==> src/rtl/cpu_alu.sv <==
// Registered 32-bit ALU with Z/N/C/V/S/H flags; ALU_SHIFT_EN enables SL/SR.
// Latency: one cycle, result and flags update together on rising clk.
// Backpressure: none, accepts a new op every cycle; undefined opcodes hold state.
module cpu_alu (
    input  logic        clk,
    input  logic        rst_n,
    input  logic [31:0] a,
    input  logic [31:0] b,
    input  logic [7:0]  op,
    output logic [31:0] out,
    output logic        zflag,
    output logic        nflag,
    output logic        cflag,
    output logic        vflag,
    output logic        sflag,
    output logic        hflag
);

    localparam logic [7:0] OP_LD  = 8'h01;
    localparam logic [7:0] OP_ADD = 8'h03;
    localparam logic [7:0] OP_SUB = 8'h04;
    localparam logic [7:0] OP_AND = 8'h05;
    localparam logic [7:0] OP_OR  = 8'h06;
    localparam logic [7:0] OP_XOR = 8'h07;
    localparam logic [7:0] OP_NOT = 8'h08;
`ifdef ALU_SHIFT_EN
    localparam logic [7:0] OP_SL  = 8'h09;
    localparam logic [7:0] OP_SR  = 8'h0A;
`endif

    logic [32:0] sum;
    logic [4:0]  hsum;
    logic [31:0] diff;

    assign sum  = {1'b0, a} + {1'b0, b};
    assign hsum = {1'b0, a[3:0]} + {1'b0, b[3:0]};
    assign diff = a - b;

`ifdef ALU_SHIFT_EN
    // Extra guard bit catches the last bit shifted out; shifts >= width yield zero.
    logic [32:0] shl;
    logic [32:0] shr;
    assign shl = {1'b0, a} << b;
    assign shr = {a, 1'b0} >> b;
`endif

    logic [31:0] nxt_out;
    logic        nxt_c;
    logic        nxt_v;
    logic        nxt_h;
    logic        upd;

    always_comb begin
        nxt_out = out;
        nxt_c   = 1'b0;
        nxt_v   = 1'b0;
        nxt_h   = 1'b0;
        upd     = 1'b1;
        case (op)
            OP_LD:  nxt_out = b;
            OP_ADD: begin
                nxt_out = sum[31:0];
                nxt_c   = sum[32];
                nxt_h   = hsum[4];
                nxt_v   = (a[31] == b[31]) && (sum[31] != a[31]);
            end
            OP_SUB: begin
                nxt_out = diff;
                nxt_c   = a < b;
                nxt_h   = a[3:0] < b[3:0];
                nxt_v   = (a[31] != b[31]) && (diff[31] != a[31]);
            end
            OP_AND: nxt_out = a & b;
            OP_OR:  nxt_out = a | b;
            OP_XOR: nxt_out = a ^ b;
            OP_NOT: nxt_out = ~a;
`ifdef ALU_SHIFT_EN
            OP_SL: begin
                nxt_out = shl[31:0];
                nxt_c   = shl[32];
            end
            OP_SR: begin
                nxt_out = shr[32:1];
                nxt_c   = shr[0];
            end
`endif
            default: upd = 1'b0;
        endcase
    end

    always_ff @(posedge clk or negedge rst_n) begin
        if (!rst_n) begin
            out   <= '0;
            zflag <= 1'b0;
            nflag <= 1'b0;
            cflag <= 1'b0;
            vflag <= 1'b0;
            sflag <= 1'b0;
            hflag <= 1'b0;
        end else if (upd) begin
            out   <= nxt_out;
            zflag <= (nxt_out == 32'd0);
            nflag <= nxt_out[31];
            cflag <= nxt_c;
            vflag <= nxt_v;
            sflag <= nxt_out[31] ^ nxt_v;
            hflag <= nxt_h;
        end
    end

endmodule

==> config.mk <==
export PLATFORM = ihp-sg13g2
export DESIGN_NAME = cpu_alu
export DESIGN_NICKNAME = d
export VERILOG_FILES = /design/src/rtl/cpu_alu.sv
export SDC_FILE = /design/constraint.sdc
export NUM_CORES = 1
export LEC_CHECK = 0
export BUFFER_PORTS_ARGS = -buffer_cell sg13g2_buf_2
export CAP_MARGIN = 15
export CORE_MARGIN = 30
export CORE_UTILIZATION = 61
export CTS_BUF_LIST = sg13g2_buf_8
export DETAILED_ROUTE_END_ITERATION = 7
export GPL_TIMING_DRIVEN = 1
export PLACE_DENSITY = 0.84
export SLEW_MARGIN = 10
export SYNTH_ARGS = -nofsm -noshare
export SYNTH_HDL_FRONTEND = slang
export SYNTH_SLANG_ARGS = --single-unit
==> constraint.sdc <==
create_clock -name clk -period 4.07 [get_ports clk]
set_input_delay 1.0175 -clock clk [delete_from_list [all_inputs] [get_ports clk]]
set_output_delay 1.0175 -clock clk [all_outputs]
set_load 0.01 [all_outputs]
==> results.sh, run 1 <==
export IMPL_hold_start="sflag"
export IMPL_cts_sinks=37
export IMPL_outcome="finished, final reports clean"
export IMPL_fmax_ghz=0.256
export IMPL_drt_pass1_iterations=5
export IMPL_cap_violations=0
export IMPL_syn_nets=1095
export IMPL_power_mw=1.39
export IMPL_cts_made_buffers=9
export IMPL_drcViolationCount=0
export IMPL_overflow=0
export IMPL_core_um2=17800
export IMPL_cellLeakagePower_nw=390
export IMPL_crit_chain="buf_2 > a21o_1 > a221oi_1 > buf_2 > o21ai_1 > buf_1 > nand3_1 > xnor2_1 > nand2b_1 > nand4_1 > nor4_1 > and4_1 > and4_1 > nand4_1 > nor4_2 > nand2b_1 > nor4_1 > nand4_1 > nor4_2 > a21o_1"
export IMPL_synth_avg_cell_area_um2=10.9
export IMPL_period_needed_ps=3910
export IMPL_cp_max_fo=8
export IMPL_slew_violations=0
export IMPL_grt_max_degree=9
export IMPL_yosysMostFrequentCell="o21ai_1"
export IMPL_arrival_ps=3970
export IMPL_r2r_start="out[4]"
export IMPL_cts_buffer_depth=2
export IMPL_intPower_uw=948
export IMPL_place_congestion=0.540
export IMPL_drv_fanout=0
export IMPL_endpoint_kind="register"
export IMPL_numPlacedInstances=1119
export IMPL_synth_cell_types=33
export IMPL_grt_pass1_wl_um=47300
export IMPL_combPwrFrac_pct=37.4
export IMPL_setup_tns_ps=0
export IMPL_clk_pin_slew_ps=30
export IMPL_synth_seq_area_share_pct=16.3
export IMPL_path_class="input port to register"
export IMPL_rows=35
export IMPL_slowest_delay_ps=250
export IMPL_power_density_nw_per_um2=114
export IMPL_synth_commonest_cells="o21ai_1 (138), a21oi_1 (102), nand2_1 (99), buf_1 (94), nor2_1 (94)"
export IMPL_nets=1213
export IMPL_antenna_left=0
export IMPL_htreeDepth=3
export IMPL_seqPwrFrac_pct=42.3
export IMPL_start_util_pct=62.4
export IMPL_critPathLaunchType="input port"
export IMPL_fp_dieW_um=195
export IMPL_relSlewSlack_pct=68.7
export IMPL_hold_ws_ps=298
export IMPL_wl_per_cell_um=27.5
export IMPL_vdd_drop_max_v=0.00189
export IMPL_startpoint="b[0]"
export IMPL_clock_skew_ps=3.80
export IMPL_cp_required_ps=4130
export IMPL_syn_inst=1021
export IMPL_wl_metal3_um=14400
export IMPL_die_height_um=195
export IMPL_setup_viol=0
export IMPL_period_share_pct=96.2
export IMPL_p_sw_share_pct=32.0
export IMPL_vias=7863
export IMPL_synthFlopType="dfrbpq_1"
export IMPL_floorplan_io_pins=112
export IMPL_wl_um=31300
export IMPL_root_buffer="buf_8"
export IMPL_port_buffers=111
export IMPL_dr_wl_metal4_um=2490
export IMPL_tapCellCount=0
export IMPL_first_iter_violations=774
export IMPL_cts_tree="built"
export IMPL_yosysTopAreaCell="dfrbpq_1"
export IMPL_ff2ff_setup_slack_ps=1650
export IMPL_viasPerCell=6.90
export IMPL_wirelength_metal2_um=14400
export IMPL_switching_power_uw=445
export IMPL_final_cells=1140
export IMPL_crit_path_top_delay_cell="nor4_1"
export IMPL_hold_viol=0
export IMPL_diodes=0
export IMPL_antenna_found_initial=0
export IMPL_cp_common_cell="nand4_1"
export IMPL_area_growth_pct=10.6
export IMPL_die_area_um2=38000
export IMPL_grt_pass1_vias=7254
export IMPL_worstSkewPairLatency_ps=170
export IMPL_ys_seq_elements=37
export IMPL_yosys_top_cells_area="dfrbpq_1 (16%), o21ai_1 (11%), a21oi_1 (8.3%)"
export IMPL_synthesis_area_um2=11100
export IMPL_dp_hpwl_um=25100
export IMPL_synth_top_area_share_pct=16.3
export IMPL_drive_gt1_share_pct=11.4
export IMPL_grtUsageTotal_pct=10.5
export IMPL_min_path_type="register to register"
export IMPL_worst_slew_pin_slew_ps=786
export IMPL_ys_warn_count=1
export IMPL_p_clk_share_pct=20.3
path summary, 6_finish.rpt:
kind                                 to  depth (start not counted)
worst max-delay path              zflag                         20
worst min-delay path              sflag                          2
worst max register to register    zflag                         12
worst min register to register    sflag                          2
max in group asynchronous       out[20]                          3
min in group asynchronous       out[14]                          1
metal layers:
| metal | vias up | track usage, % | part of all wire [%] |
|---|---|---|---|
| Metal4 | 18 | 0.653 | 7.9 |
| Metal2 | 3586 | 24.5 | 46 |
| Metal1 | 3826 | - | - |
| Metal5 | - | 0.0453 | 0.27 |
| Metal3 | 433 | 17.4 | 46 |
cell usage in the layout, fill, tap and decap left out, types with 3 or more instances in the layout:
cell | netlist | layout
o21ai_1 | 138 | 138
buf_2 | 11 | 116
a21oi_1 | 102 | 102
nand2_1 | 99 | 99
buf_1 | 94 | 99
nor2_1 | 94 | 94
xnor2_1 | 50 | 50
inv_1 | 47 | 50
nand2b_1 | 42 | 42
nand3_1 | 42 | 42
a221oi_1 | 39 | 39
dfrbpq_1 | 37 | 37
a22oi_1 | 36 | 36
nor2b_1 | 28 | 28
a21o_1 | 26 | 26
xor2_1 | 18 | 18
or2_1 | 18 | 18
and2_1 | 17 | 17
nor3_1 | 16 | 16
nand4_1 | 15 | 15
nor4_1 | 12 | 10
buf_8 | 2 | 9
mux2_1 | 7 | 7
and4_1 | 7 | 7
and3_1 | 6 | 6
or3_1 | 6 | 6
nand3b_1 | 4 | 4
or4_1 | 3 | 3
power by group through the flow:
stage	registers (mW)	logic, mW	clock network [mW]
after floorplan	0.599	0.334	0
after global placement	0.594	0.498	0
after detailed placement	0.594	0.506	0
after CTS	0.590	0.509	0.284
after global routing	0.595	0.570	0.299
final	0.590	0.521	0.283
critical path: cells and delay by family:
kind / cells / cell delay (ps)
buffers and inverters: 3 / 370
and+or+nand+nor: 12 / 2040
xor gates and xnor gates: 1 / 90
AOI/OAI and AO/OA: 4 / 460
metrics by stage:
| stage | instance area (um2) | util, % | worst slack [ps] |
|---|---|---|---|
| 6_report | 12300 | 69.0 | 156 |
| 5_1_grt | 12300 | 69.0 | -59.6 |
| 4_1_cts | 12200 | 68.5 | 147 |
| 3_5_place_dp | 12000 | 67.2 | -61.4 |
| 3_3_place_gp | 12000 | 67.2 | 8.26 |
| 2_1_floorplan | 11100 | - | 408 |
final cells by class:
class,instances,area [um2]
repair buffers,215,1770
multi-input cells,829,8210
clock buffers,9,212
flip-flops and latches,37,1810
clock inverters,3,16.3
fillers,1011,5510
inverters,47,256
sequential cells by signal, summed over array words and instances, names as in the netlist:
register / count
out: 32
cflag: 1
hflag: 1
sflag: 1
vflag: 1
zflag: 1
what timing repair did:
item,4_1_cts,5_1_grt
setup buffers,0,9
resized for setup,0,2
endpoints found under the setup margin,0,2
hold buffers,0,0
logic make-up after synthesis:
group                  Yosys count  share of synthesized area (%)
AO/OA/AOI/OAI                  342                           31.4
XOR/XNOR                        68                           8.90
buffers and inverters          155                           9.91
flip-flops                      37                           16.3
multiplexers                     8                           1.49
AND/OR/NAND/NOR                411                           32.0
Power figures use the tool's default switching activity.
==> run 2: changes to the inputs <==
--- a/config.mk
+++ b/config.mk
@@ -13,6 +13,7 @@
 export DETAILED_ROUTE_END_ITERATION = 7
 export GPL_TIMING_DRIVEN = 1
 export PLACE_DENSITY = 0.84
+export RECOVER_POWER = 50
 export SLEW_MARGIN = 10
 export SYNTH_ARGS = -nofsm -noshare
 export SYNTH_HDL_FRONTEND = slang
==> results.sh, run 2 (synthesized netlist as in run 1, its figures left out) <==
export IMPL_cap_violations=0
export IMPL_worst_slew_pin_slew_ps=813
export IMPL_endpoint_kind="register"
export IMPL_drv_fanout=0
export IMPL_fin_area_um2=12200
export IMPL_drt_pass1_iterations=5
export IMPL_first_iter_violations=716
export IMPL_grtUsageTotal_pct=10.5
export IMPL_nets=1213
export IMPL_setup_tns_ps=0
export IMPL_regMostFlops="out"
export IMPL_port_buffers=111
export IMPL_root_buffer="buf_8"
export IMPL_antenna_left=0
export IMPL_die_area_um2=38000
export IMPL_power_density_nw_per_um2=113
export IMPL_cellLeakagePower_nw=390
export IMPL_cp_max_fo=8
export IMPL_cts_hold_buf=0
export IMPL_place_area_um2=12000
export IMPL_ff2ff_setup_slack_ps=1640
export IMPL_antenna_found_initial=0
export IMPL_dr_wl_metal4_um=2400
export IMPL_floorplan_io_pins=112
export IMPL_area_growth_pct=10.2
export IMPL_place_congestion=0.540
export IMPL_die_height_um=195
export IMPL_mostFrequentLayoutCell="o21ai_1"
export IMPL_critPathLaunchType="input port"
export IMPL_htreeDepth=3
export IMPL_clk_pin_slew_ps=30
export IMPL_dp_hpwl_um=25100
export IMPL_grt_max_degree=9
export IMPL_rows=35
export IMPL_arrival_ps=3990
export IMPL_hold_ws_ps=292
export IMPL_cts_sinks=37
export IMPL_multiInputGateArea_um2=8210
export IMPL_core_um2=17800
export IMPL_hold_viol=0
export IMPL_start_util_pct=62.4
export IMPL_nFillCells=1024
export IMPL_cts_buffer_depth=2
export IMPL_grt_pass1_vias=7254
export IMPL_cts_made_buffers=9
export IMPL_setup_viol=0
export IMPL_mostFrequentLayoutCells="o21ai_1 (138), buf_1 (126), a21oi_1 (102)"
export IMPL_diodes=0
export IMPL_fmax_ghz=0.254
export IMPL_wl_metal3_um=14300
export IMPL_vdd_drop_max_v=0.00186
export IMPL_wirelength_metal2_um=14400
export IMPL_outcome="finished, final reports clean"
export IMPL_period_share_pct=96.6
export IMPL_power_mw=1.38
export IMPL_ff_latch_area_um2=1810
export IMPL_relSlewSlack_pct=67.6
export IMPL_cp_required_ps=4130
export IMPL_wl_per_cell_um=27.4
export IMPL_drcViolationCount=0
export IMPL_fp_dieW_um=195
export IMPL_slew_violations=0
export IMPL_viasPerCell=6.87
export IMPL_tapCellCount=0
export IMPL_worstSkewPairLatency_ps=170
export IMPL_grt_pass1_wl_um=47300
export IMPL_clock_skew_ps=2.58
export IMPL_period_needed_ps=3930
export IMPL_overflow=0
export IMPL_largest_reg_flops=32
export IMPL_wl_um=31200
export IMPL_vias=7834
export IMPL_min_path_type="register to register"
export IMPL_path_class="input port to register"
export IMPL_cts_tree="built"
export IMPL_drive_gt1_share_pct=9.04
==> run 2: worst paths after layout <==
path                       startpoint       to  cells past startpoint
max                              b[0]    zflag                     20
min reg2reg                     sflag    sflag                      2
min in group asynchronous       rst_n  out[14]                      1
min                             sflag    sflag                      2
max in group asynchronous       rst_n  out[21]                      3
max reg2reg                    out[4]    zflag                     12
==> run 2: through the flow <==
stage               instances  setup slack (ps)  utilization (%)
floorplan                1021               408                -
global placement         1119              8.26             67.2
detailed placement       1119             -61.4             67.2
CTS                      1131               147             68.5
global route             1140             -59.6             68.8
finish                   1140               140             68.8
==> run 2: what timing repair did <==
item	CTS	global route
setup endpoints to repair	0	2
resized for setup	0	2
setup buffers	0	9
==> run 2: layout make-up <==
class                   instances  area share, %
multi-input cells             829           67.1
flip-flops and latches         37           14.8
repair buffers                215           14.1
inverters                      47           2.09
clock buffers                   9           1.74
clock inverters                 3          0.134
==> run 2: metal layers <==
metal | track usage [%] | vias to the layer above | share of wire, %
Metal5 | 0.0453 | - | 0.21
Metal4 | 0.653 | 17 | 7.7
Metal3 | 17.4 | 399 | 46
Metal2 | 24.5 | 3590 | 46
Metal1 | - | 3828 | -
==> run 2: power by group <==
part | switching [mW] | internal, mW | total (mW)
clock | 0.116 | 0.165 | 0.281
combinational | 0.301 | 0.211 | 0.512
sequential | 0.0254 | 0.564 | 0.589
==> run 2: critical path, stage by stage <==
cell      delay (ps)
buf_2            100
a21o_1           130
a221oi_1          80
buf_2            120
o21ai_1          110
buf_1            150
nand3_1          110
xnor2_1           90
nand2b_1          80
nand4_1          170
nor4_1           260
and4_1           220
and4_1           150
nand4_1          210
nor4_2           190
nand2b_1         120
nor4_1           190
nand4_1          210
nor4_2           150
a21o_1           140
==> run 3: changes to the inputs <==
--- a/config.mk
+++ b/config.mk
@@ -14,7 +14,6 @@
 export GPL_TIMING_DRIVEN = 1
 export PLACE_DENSITY = 0.84
 export RECOVER_POWER = 50
-export SLEW_MARGIN = 10
 export SYNTH_ARGS = -nofsm -noshare
 export SYNTH_HDL_FRONTEND = slang
 export SYNTH_SLANG_ARGS = --single-unit
==> constraint.sdc (replaced) <==
create_clock -name clk -period 3.9 [get_ports clk]
set_input_delay 0.975 -clock clk [delete_from_list [all_inputs] [get_ports clk]]
set_output_delay 0.975 -clock clk [all_outputs]
set_load 0.01 [all_outputs]
==> results.sh, run 3 (synthesized netlist as in run 1, its figures left out) <==
export IMPL_outcome="finished, final reports clean"
export IMPL_cts_tree="built"
export IMPL_final_util_pct=71.2
export IMPL_die_height_um=195
export IMPL_overflow=0
export IMPL_start_util_pct=62.4
export IMPL_multiInputGateArea_um2=8270
export IMPL_clock_skew_ps=6.13
export IMPL_grt_pass1_vias=7518
export IMPL_vias=8252
export IMPL_arrival_ps=3880
export IMPL_vdd_drop_max_v=0.00139
export IMPL_cts_hold_buf=0
export IMPL_hold_viol=0
export IMPL_diodes=0
export IMPL_period_share_pct=97.8
export IMPL_setup_viol=0
export IMPL_mostFrequentLayoutCell="buf_1"
export IMPL_p_clk_share_pct=20.4
export IMPL_cp_required_ps=3960
export IMPL_power_density_nw_per_um2=117
export IMPL_fp_dieW_um=195
export IMPL_cts_sinks=37
export IMPL_cp_max_fo=7
export IMPL_grtUsageTotal_pct=10.9
export IMPL_viasPerCell=6.95
export IMPL_grt_max_degree=9
export IMPL_min_path_type="register to register"
export IMPL_p_sw_share_pct=32.9
export IMPL_slew_violations=0
export IMPL_rows=35
export IMPL_die_area_um2=38000
export IMPL_intPower_uw=991
export IMPL_combPwrFrac_pct=37.9
export IMPL_path_class="input port to register"
export IMPL_largest_reg_flops=32
export IMPL_switching_power_uw=485
export IMPL_mostFrequentLayoutCells="buf_1 (176), o21ai_1 (138), nand2_1 (99)"
export IMPL_relSlewSlack_pct=77.4
export IMPL_drcViolationCount=0
export IMPL_htreeDepth=3
export IMPL_wl_um=33000
export IMPL_cts_made_buffers=9
export IMPL_clk_pin_slew_ps=30
export IMPL_grt_pass1_wl_um=49400
export IMPL_hold_ws_ps=311
export IMPL_area_growth_pct=14.0
export IMPL_tapCellCount=0
export IMPL_nFillCells=987
export IMPL_fmax_ghz=0.262
export IMPL_period_needed_ps=3810
export IMPL_floorplan_io_pins=112
export IMPL_drive_gt1_share_pct=9.43
export IMPL_nets=1261
export IMPL_antenna_found_initial=0
export IMPL_drv_fanout=0
export IMPL_endpoint_kind="register"
export IMPL_dp_hpwl_um=26100
export IMPL_root_buffer="buf_8"
export IMPL_seqPwrFrac_pct=41.8
export IMPL_port_buffers=111
export IMPL_wl_per_cell_um=27.8
export IMPL_drt_pass1_iterations=5
export IMPL_first_iter_violations=880
export IMPL_cts_buffer_depth=2
export IMPL_regMostFlops="out"
export IMPL_antenna_left=0
export IMPL_cap_violations=0
export IMPL_place_congestion=0.542
export IMPL_worst_slew_pin_slew_ps=567
export IMPL_core_um2=17800
export IMPL_cellLeakagePower_nw=375
export IMPL_ff_latch_area_um2=1810
export IMPL_worstSkewPairLatency_ps=180
export IMPL_critPathLaunchType="input port"
-- run 3: cell count changes in the layout (fill, tap and decap cells not counted), moves of 2 or more --
cell,change
buf_1,+50
a21oi_1,-4
a21oi_2,+4
buf_2,-4
nor4_1,-2
nor4_2,+2
-- run 3: cell type report --
type	count	share of cell area, %
clock buffers	9	1.68
clock inverters	3	0.129
inverters	47	2.04
multi-input cells	829	65.3
flip-flops and latches	37	14.3
repair buffers	263	16.5
-- run 3: through the flow --
| step | area, um2 | worst slack (ps) | setup TNS (ps) | power [mW] | std cells |
|---|---|---|---|---|---|
| 6_report | 12700 | 85.8 | 0 | 1.48 | 1188 |
| 5_1_grt | 12700 | -94.4 | -94.4 | 1.55 | 1188 |
| 4_1_cts | 12500 | 61.5 | 0 | 1.46 | 1167 |
| 3_5_place_dp | 12200 | -150 | -150 | 1.16 | 1155 |
| 3_3_place_gp | 12200 | -92.9 | -92.9 | 1.15 | 1155 |
| 2_1_floorplan | 11100 | 280 | 0 | 0.974 | 1021 |
-- run 3: path summary, 6_finish.rpt --
check,startpoint,to,slack (ps),cells after the start
setup / recovery,a[0],zflag,90,20
hold / removal,sflag,sflag,310,2
setup reg to reg,out[4],zflag,1640,12
hold reg to reg,sflag,sflag,310,2
max in group asynchronous,rst_n,out[23],2080,4
min in group asynchronous,rst_n,vflag,1030,1
-- run 3: what timing repair did --
action                                  4_1_cts  5_1_grt
endpoints found under the setup margin        0        2
setup buffers                                 0       21
resized for setup                             0       20
-- run 3: power groups by stage --
stage          logic, mW  registers, mW  clock network, mW
2_1_floorplan      0.349          0.625                  0
6_report           0.559          0.617              0.301
5_1_grt            0.611          0.621              0.318
4_1_cts            0.543          0.617              0.300
3_3_place_gp       0.530          0.620                  0
3_5_place_dp       0.539          0.621                  0
-- run 3: critical path, cell delays in order --
cell and delay (ps):
buf_2 70, buf_4 90, nand2b_2 140, a221oi_1 160
or3_1 120, a22oi_1 120, o21ai_1 220, buf_1 130
and3_1 130, a21oi_2 50, nor2_1 130, o21ai_1 130
a221oi_1 220, nand4_1 250, nor4_1 160, nand2b_1 130
nor4_2 120, nand4_1 200, nor4_2 190, a21o_1 130
-- run 3: layer usage --
metal	wire (um)	part of all wire (%)	global-route usage, %
Metal2	14600	44	26.3
Metal3	15100	46	17.8
Metal4	3250	9.9	0.641
Metal5	12	0.036	0
